--- config.mk ---
export PLATFORM = ihp-sg13g2
export DESIGN_NAME = board_renderer
export DESIGN_NICKNAME = d
export VERILOG_FILES = /design/src/rtl/board_pkg.sv /design/src/rtl/board_palette.sv /design/src/rtl/board_renderer.sv
export SDC_FILE = /design/constraint.sdc
export NUM_CORES = 1
export LEC_CHECK = 0
export BUFFER_PORTS_ARGS = -buffer_cell sg13g2_buf_2
export CAP_MARGIN = 15
export CORE_MARGIN = 18
export CORE_UTILIZATION = 35
export DETAILED_ROUTE_END_ITERATION = 8
export SYNTH_ARGS = -nofsm -noshare
export SYNTH_HDL_FRONTEND = slang
export SYNTH_SLANG_ARGS = --single-unit
export TNS_END_PERCENT = 5
--- constraint.sdc ---
create_clock -name clk -period 2.8 [get_ports clk]
set_input_delay 0.14 -clock clk [delete_from_list [all_inputs] [get_ports clk]]
set_output_delay 0.14 -clock clk [all_outputs]
set_load 0.01 [all_outputs]
--- src/rtl/board_pkg.sv ---
// Shared constants and types for the checkers board renderer.
package board_pkg;

   // Pixel colours, {R,G,B}
   localparam logic [23:0] C_CURSOR = 24'hFFD700;
   localparam logic [23:0] C_GRID   = 24'h404040;
   localparam logic [23:0] C_LIGHT  = 24'hFFFFFF;
   localparam logic [23:0] C_DARK   = 24'h000000;
   localparam logic [23:0] C_P1     = 24'h98F5F9;
   localparam logic [23:0] C_P2     = 24'hFE5C5E;
   localparam logic [23:0] C_K1     = 24'h3F97FC;
   localparam logic [23:0] C_K2     = 24'hD80305;
   localparam logic [23:0] C_OTHER  = 24'h123123;

   // Square status codes
   localparam logic [2:0] ST_EMPTY = 3'b000;
   localparam logic [2:0] ST_P1    = 3'b001;
   localparam logic [2:0] ST_P2    = 3'b010;
   localparam logic [2:0] ST_K1    = 3'b101;
   localparam logic [2:0] ST_K2    = 3'b110;
   localparam logic [2:0] ST_BLACK = 3'b111;

   typedef enum logic [1:0] {
      S_IDLE,
      S_DRAW,
      S_DONE
   } state_t;

endpackage

--- src/rtl/board_palette.sv ---
// Maps a square status code to its piece-marker colour.
module board_palette
   import board_pkg::*;
#(
   parameter int ST_W = 3
) (
   input  logic [ST_W-1:0] status,
   output logic [23:0]     colour
);

   // Piece colours; codes without a dedicated colour fall back to C_OTHER
   always_comb begin
      colour = C_OTHER;
      if (status == ST_W'(ST_P1)) colour = C_P1;
      if (status == ST_W'(ST_P2)) colour = C_P2;
      if (status == ST_W'(ST_K1)) colour = C_K1;
      if (status == ST_W'(ST_K2)) colour = C_K2;
   end

endmodule

--- src/rtl/board_renderer.sv ---
// Full-frame checkers board renderer: streams every pixel of the board
// into the frame-buffer write port with ready/valid back-pressure.
// Pixel address and colour are computed from the next counter values so
// that both leave the module straight from registers.
module board_renderer
   import board_pkg::*;
#(
   parameter int ROWS    = 8,
   parameter int COLS    = 8,
   parameter int CELL    = 15,
   parameter int ST_W    = 3,
   parameter int FB_W    = 160,
   parameter int ADDR_W  = 15,
   parameter int MARK_LO = 5,
   parameter int MARK_HI = 9
) (
   input  logic                      clk,
   input  logic                      rst,
   input  logic                      start,
   input  logic [ROWS*COLS*ST_W-1:0] Board,
   input  logic                      cursor_en,
   input  logic [$clog2(ROWS)-1:0]   cursor_row,
   input  logic [$clog2(COLS)-1:0]   cursor_col,
   output logic [ADDR_W-1:0]         the_vga_draw_frame_write_mem_address,
   output logic [23:0]               the_vga_draw_frame_write_mem_data,
   output logic                      the_vga_draw_frame_write_a_pixel,
   input  logic                      wr_ready,
   output logic                      busy,
   output logic                      done
);

   localparam int RW = $clog2(ROWS);
   localparam int CW = $clog2(COLS);
   localparam int PW = $clog2(CELL);
   localparam int BW = ROWS * COLS * ST_W;

   localparam logic [ADDR_W-1:0] STEP_LINE = ADDR_W'(FB_W);
   localparam logic [ADDR_W-1:0] STEP_SQ   = ADDR_W'(CELL);
   localparam logic [ADDR_W-1:0] STEP_ROW  = ADDR_W'(CELL * FB_W);
   localparam logic [RW-1:0]     ROW_LAST  = RW'(ROWS - 1);
   localparam logic [CW-1:0]     COL_LAST  = CW'(COLS - 1);
   localparam logic [PW-1:0]     P_LAST    = PW'(CELL - 1);
   localparam logic [PW-1:0]     P_MLO     = PW'(MARK_LO);
   localparam logic [PW-1:0]     P_MHI     = PW'(MARK_HI);

   state_t            state;
   logic [RW-1:0]     row, n_row;
   logic [CW-1:0]     col, n_col;
   logic [PW-1:0]     py, n_py, px, n_px;
   // row_base: address of the top line of the current square row
   // line_base: address of the current pixel line; sq_base: x offset of the square
   logic [ADDR_W-1:0] row_base, n_row_base, line_base, n_line_base, sq_base, n_sq_base;
   logic [BW-1:0]     snap_board, n_board;
   logic              snap_cen, n_cen;
   logic [RW-1:0]     snap_crow, n_crow;
   logic [CW-1:0]     snap_ccol, n_ccol;

   logic              handshake, last_pixel, load;
   logic [ADDR_W-1:0] n_addr;
   logic [ST_W-1:0]   cells [ROWS][COLS];
   logic [ST_W-1:0]   status;
   logic [23:0]       pal_colour, colour;
   logic              on_rim, in_mark;

   assign handshake  = the_vga_draw_frame_write_a_pixel & wr_ready;
   assign last_pixel = (row == ROW_LAST) && (col == COL_LAST) && (py == P_LAST) && (px == P_LAST);

   // Next counters, bases and snapshot: cleared/latched on start, advanced on handshake
   always_comb begin
      n_row       = row;
      n_col       = col;
      n_py        = py;
      n_px        = px;
      n_row_base  = row_base;
      n_line_base = line_base;
      n_sq_base   = sq_base;
      n_board     = snap_board;
      n_cen       = snap_cen;
      n_crow      = snap_crow;
      n_ccol      = snap_ccol;
      load        = 1'b0;
      if (state == S_IDLE && start) begin
         n_row       = '0;
         n_col       = '0;
         n_py        = '0;
         n_px        = '0;
         n_row_base  = '0;
         n_line_base = '0;
         n_sq_base   = '0;
         n_board     = Board;
         n_cen       = cursor_en;
         n_crow      = cursor_row;
         n_ccol      = cursor_col;
         load        = 1'b1;
      end else if (state == S_DRAW && handshake && !last_pixel) begin
         load = 1'b1;
         if (px != P_LAST) begin
            n_px = px + 1'b1;
         end else begin
            n_px = '0;
            if (py != P_LAST) begin
               n_py        = py + 1'b1;
               n_line_base = line_base + STEP_LINE;
            end else begin
               n_py = '0;
               if (col != COL_LAST) begin
                  n_col       = col + 1'b1;
                  n_sq_base   = sq_base + STEP_SQ;
                  n_line_base = row_base;
               end else begin
                  n_col       = '0;
                  n_sq_base   = '0;
                  n_row       = row + 1'b1;
                  n_row_base  = row_base + STEP_ROW;
                  n_line_base = row_base + STEP_ROW;
               end
            end
         end
      end
   end

   for (genvar r = 0; r < ROWS; r++) begin : g_row
      for (genvar c = 0; c < COLS; c++) begin : g_col
         assign cells[r][c] = n_board[(r*COLS + c)*ST_W +: ST_W];
      end
   end

   assign status = cells[n_row][n_col];
   assign n_addr = n_line_base + n_sq_base + ADDR_W'(n_px);

   board_palette #(.ST_W(ST_W)) u_palette (
      .status (status),
      .colour (pal_colour)
   );

   // Colour of the next pixel; later assignments take priority
   always_comb begin
      on_rim  = (n_px == '0) || (n_py == '0) || (n_px == P_LAST) || (n_py == P_LAST);
      in_mark = (n_px >= P_MLO) && (n_px <= P_MHI) && (n_py >= P_MLO) && (n_py <= P_MHI);
      colour  = (n_row[0] ^ n_col[0]) ? C_DARK : C_LIGHT;
      if (in_mark && status != ST_W'(ST_EMPTY) && status != ST_W'(ST_BLACK))
         colour = pal_colour;
      if (n_px == '0 || n_py == '0)
         colour = C_GRID;
      if (n_cen && n_crow == n_row && n_ccol == n_col && on_rim)
         colour = C_CURSOR;
   end

   // Control FSM, counters, snapshot and registered write-port outputs
   always_ff @(posedge clk) begin
      if (!rst) begin
         state      <= S_IDLE;
         row        <= '0;
         col        <= '0;
         py         <= '0;
         px         <= '0;
         row_base   <= '0;
         line_base  <= '0;
         sq_base    <= '0;
         snap_board <= '0;
         snap_cen   <= 1'b0;
         snap_crow  <= '0;
         snap_ccol  <= '0;
         the_vga_draw_frame_write_mem_address <= '0;
         the_vga_draw_frame_write_mem_data    <= '0;
         the_vga_draw_frame_write_a_pixel     <= 1'b0;
         busy       <= 1'b0;
         done       <= 1'b0;
      end else begin
         row        <= n_row;
         col        <= n_col;
         py         <= n_py;
         px         <= n_px;
         row_base   <= n_row_base;
         line_base  <= n_line_base;
         sq_base    <= n_sq_base;
         snap_board <= n_board;
         snap_cen   <= n_cen;
         snap_crow  <= n_crow;
         snap_ccol  <= n_ccol;
         if (load) begin
            the_vga_draw_frame_write_mem_address <= n_addr;
            the_vga_draw_frame_write_mem_data    <= colour;
         end
         case (state)
            S_IDLE: begin
               done <= 1'b0;
               if (start) begin
                  state <= S_DRAW;
                  the_vga_draw_frame_write_a_pixel <= 1'b1;
                  busy  <= 1'b1;
               end
            end
            S_DRAW: begin
               if (handshake && last_pixel) begin
                  state <= S_DONE;
                  the_vga_draw_frame_write_a_pixel <= 1'b0;
                  busy  <= 1'b0;
                  done  <= 1'b1;
               end
            end
            S_DONE: begin
               state <= S_IDLE;
               done  <= 1'b0;
            end
            default: state <= S_IDLE;
         endcase
      end
   end

endmodule

==> results.md <==
- Via count of the routed design: 16420
- Number of clock sinks: 294
- Cell leakage power: 3323 nW
- Buffer type at the clock tree root: buf_16
- Count of unresolved DRC violations after routing: 0
- Total routing usage reported by global routing: 9.190%
- Count leader, synth: nand2_1
- Antenna cell count: 0
- Worst-path fanout max: 6
- Crit path arrival time: 3.00 ns
- Post-Synthesis Cells: 2049
- Area of the core: 89300 um2
- Count of final hold-check violations: 0
- Total buffers and inverters traversed by the critical path: 6
- Largest net degree at the start of global routing: 9
- Period Utilization, post-route: 101.9%
- Critical Path Sink Type: flip-flop
- Port-buffer cells: 244
- Synth Flop Type: dfrbpq_1
- R2R depth: 21
- Antenna violations before repair: 0
- Start point of the worst hold path: Board[163]
- Result of the run: finished with violations
- Setup TNS Final: -0.3296 ns
- Master of the slowest instance on the critical path: and4_2
- Number of warnings printed during yosys synthesis: 1
- Clock tree buffer depth: 3
- Proportion of synthesized chip area in sequential cells: 45.81%
- Slowest cell delay on critical path: 0.24 ns
- Maximum capacitance violations: 0
- Areal power density over the cells: 270.6 nW/um2
- Well Taps: 0
- Growth of design area from synthesis to finish: 24.76%
- Post-Place Cell Area: 36310 um2
- Site row count: 79
- Path class of the lowest-slack min-delay path: input port to flip-flop
- Routed wire length: 80840 um
- Number of different library cells in the post-synthesis netlist: 39
- # setup viols final: 8
- Post-synthesis cell type with the largest combined area: dfrbpq_1
- WL per Instance: 29.07 um
- Chip width: 335.7 um
- Vias/cell: 5.903
- Clock transition at path regs: 0.03 ns
- Tot Pwr: 0.01061 W
- Achievable Freq: 350.5 MHz
- Minimum setup slack among reg-to-reg paths: -0.05 ns
- Number of stages on the worst hold path: 3
- Series of cell instances along the critical path: nor2b_2 > and4_2 > buf_2 > and4_1 > a221oi_1 > buf_8 > buf_8 > mux4_1 > and2_1 > a21oi_2 > o21ai_1 > buf_2 > a21o_1 > mux4_1 > a21oi_2 > a221oi_1 > buf_2 > nor2_2 > o21ai_1 > buf_2 > nand2_2
- Required time of the critical path: 2.95 ns
- Mean area per synthesized cell: 15.34 um2
- Number of nets with antenna violations after routing: 0
- Post-synthesis cell area: 31440 um2
- Worst hold path endpoint: snap_board[163]
- Via count of the first global-routing pass: 16690
- Commonest cells in the synthesized netlist: 475 x nand2_1, 294 x dfrbpq_1, 278 x a21oi_1
- Fill cell count: 5464
- Fraction of layout cells with a size suffix above 1: 14.56%
- Net count, final: 2982
- Total congestion overflow: 0
- Deepest level of the CTS H-tree: 3
- Violated checks: setup timing
- Final standard cell utilization of the core: 43.92%
- Number of register bits inferred by synthesis: 294
- Relative slew margins: 79.68%
- Endpoint of the most critical register-to-register path: the_vga_draw_frame_write_mem_data[16]
- Starting Density: 35.21%
- Final GP Congestion: 0.5730
- Cell seen most often among critical-path stages: buf_2
- Pins over their fanout limit: 0
- Leading post-synthesis cells by cell area: dfrbpq_1 46%, nand2_1 11%, a21oi_1 8.0%
- Number of max-slew violations in the final report: 0
- Final critical-path required period: 2.853 ns
- Final non-filler cell area: 39220 um2
- Vert. Die Dim: 335.7 um
- Maximum vdd drop: 5.662 mV
- Startpoint of the worst register-to-register path: px[3]
- Clock tree from TritonCTS: built
- Die area: 112700 um2
- Category of cells accounting for the largest share of critical-path delay: simple AND/OR/NAND/NOR gates
- Maximum clock skew at final layout: 0.01519 ns
- Unrepaired setup endpoints after global routing: yes
- Share of the synthesized area in the top cell type: 45.81%
- Wire length of the first global-routing pass: 120700 um
- Number of top-level design ports: 245
- Worst setup margin: -0.05281 ns
- Type of the worst setup path: flip-flop to flip-flop
- Number of DRC markers in iteration 0: 1023
- TritonRoute pass-1 iters: 5
- Number of clock buffers inserted by TritonCTS: 46
- Measured slew at the worst slew-check pin: 0.5095 ns
- Crit start category: flip-flop
- Placed wire-length estimate after detailed placement: 66720 um
- Skew-Pair Late Insertion Delay: 0.28 ns
- Pre-CTS setup slack: -0.1926 ns
[per-layer routing]
layer,track usage (%),vias up,routed length [um]
Metal2,22.92,7518,41870
Metal3,14.24,540,35000
Metal5,0,-,43
Metal1,-,8350,-
Metal4,0.5003,8,3928
[tightest hold or removal path: cells and delay by family]
kind                   cells  cell delay, ns
AOI/OAI and AO/OA          1            0.05
buffers and inverters      1            0.06
and+or+nand+nor            1            0.03
[placed cells by master (no fill, tap or decap), types with 7 or more instances in the layout]
master and n:
nand2_1 471, and2_1 53, dfrbpq_1 293, nand3b_1 7
nand2_2 10, mux4_1 35, a21oi_2 7, nand4_1 15
nand2b_1 20, nor3_1 46, o21ai_1 94, mux2_1 23
buf_16 50, a221oi_1 37, a22oi_1 31, xnor2_1 56
and3_1 8, nor2_1 136, tiehi 294, buf_2 288
a21oi_1 276, or2_1 16, or3_1 8, nand3_1 44
nor4_1 10, dlygate4sd3_1 23, xor2_1 21, inv_1 41
a21o_1 21, buf_4 9, nor3_2 8, buf_1 284
buf_8 14
[state kept, by name (all words and copies together), names as in the netlist, 4 cells and up]
signal,flops
row_base,10
snap_board,192
line_base,15
sq_base,15
px,4
py,4
the_vga_draw_frame_write_mem_address,15
the_vga_draw_frame_write_mem_data,22
[logic make-up (layout without fill, tap and decap cells)]
| logic type | count (synthesis) | in the layout | share of synthesized area (%) |
|---|---|---|---|
| other | 1 | 294 | 0.02308 |
| multiplexers | 58 | 58 | 5.569 |
| AND/OR/NAND/NOR | 882 | 882 | 22.70 |
| buffers and inverters | 271 | 710 | 7.745 |
| XOR/XNOR | 77 | 77 | 3.555 |
| flip-flops | 294 | 294 | 45.81 |
| AO/OA/AOI/OAI | 466 | 466 | 14.59 |
[stage by stage]
stage | hold WS (ns) | instances
finish | 0.04205 | 2781
CTS | 0.00006153 | 2771
global placement | 0.2790 | 2686
detailed placement | 0.2796 | 2686
floorplan | 0.2458 | 2342
global route | 0.001104 | 2781
[report_power, final]
part,internal (W),switching [W]
sequential,0.00592,0.0000743
combinational,0.000297,0.000444
clock,0.00255,0.00133
total,0.00876,0.00185
[area by class of cell]
cell class / instances / area [um2] / area share, %
clock inverters: 1 / 7.258 / 0.01850
inverters: 41 / 223.2 / 0.5690
multi-input cells: 1483 / 14680 / 37.42
flip-flops and latches: 294 / 14400 / 36.72
tie cells: 294 / 2134 / 5.440
clock buffers: 49 / 2223 / 5.667
repair buffers: 619 / 5556 / 14.16
[repair_timing]
action / CTS / global route
hold buffers: 23 / 0
setup endpoints to repair: 24 / 38
endpoints found under the hold margin: 23 / 0
setup buffers: 12 / 10
pin swaps: 9 / 18
resized for setup: 8 / 22
cloned: 0 / 0
[worst max path at each step]
stage	start	end	slack [ns]	cells after the start
final	px[3]	the_vga_draw_frame_write_mem_data[16]	-0.05	21
after detailed placement	wr_ready	the_vga_draw_frame_write_mem_data[16]	-0.19	19
after global routing	px[3]	the_vga_draw_frame_write_mem_address[12]	-0.21	20
after global placement	wr_ready	the_vga_draw_frame_write_mem_data[8]	-0.07	19
after CTS	state[0]	the_vga_draw_frame_write_mem_data[23]	-0.02	19
after floorplan	px[3]	the_vga_draw_frame_write_mem_data[12]	0.12	23
Note: power is estimated with default switching activity, not from simulation.
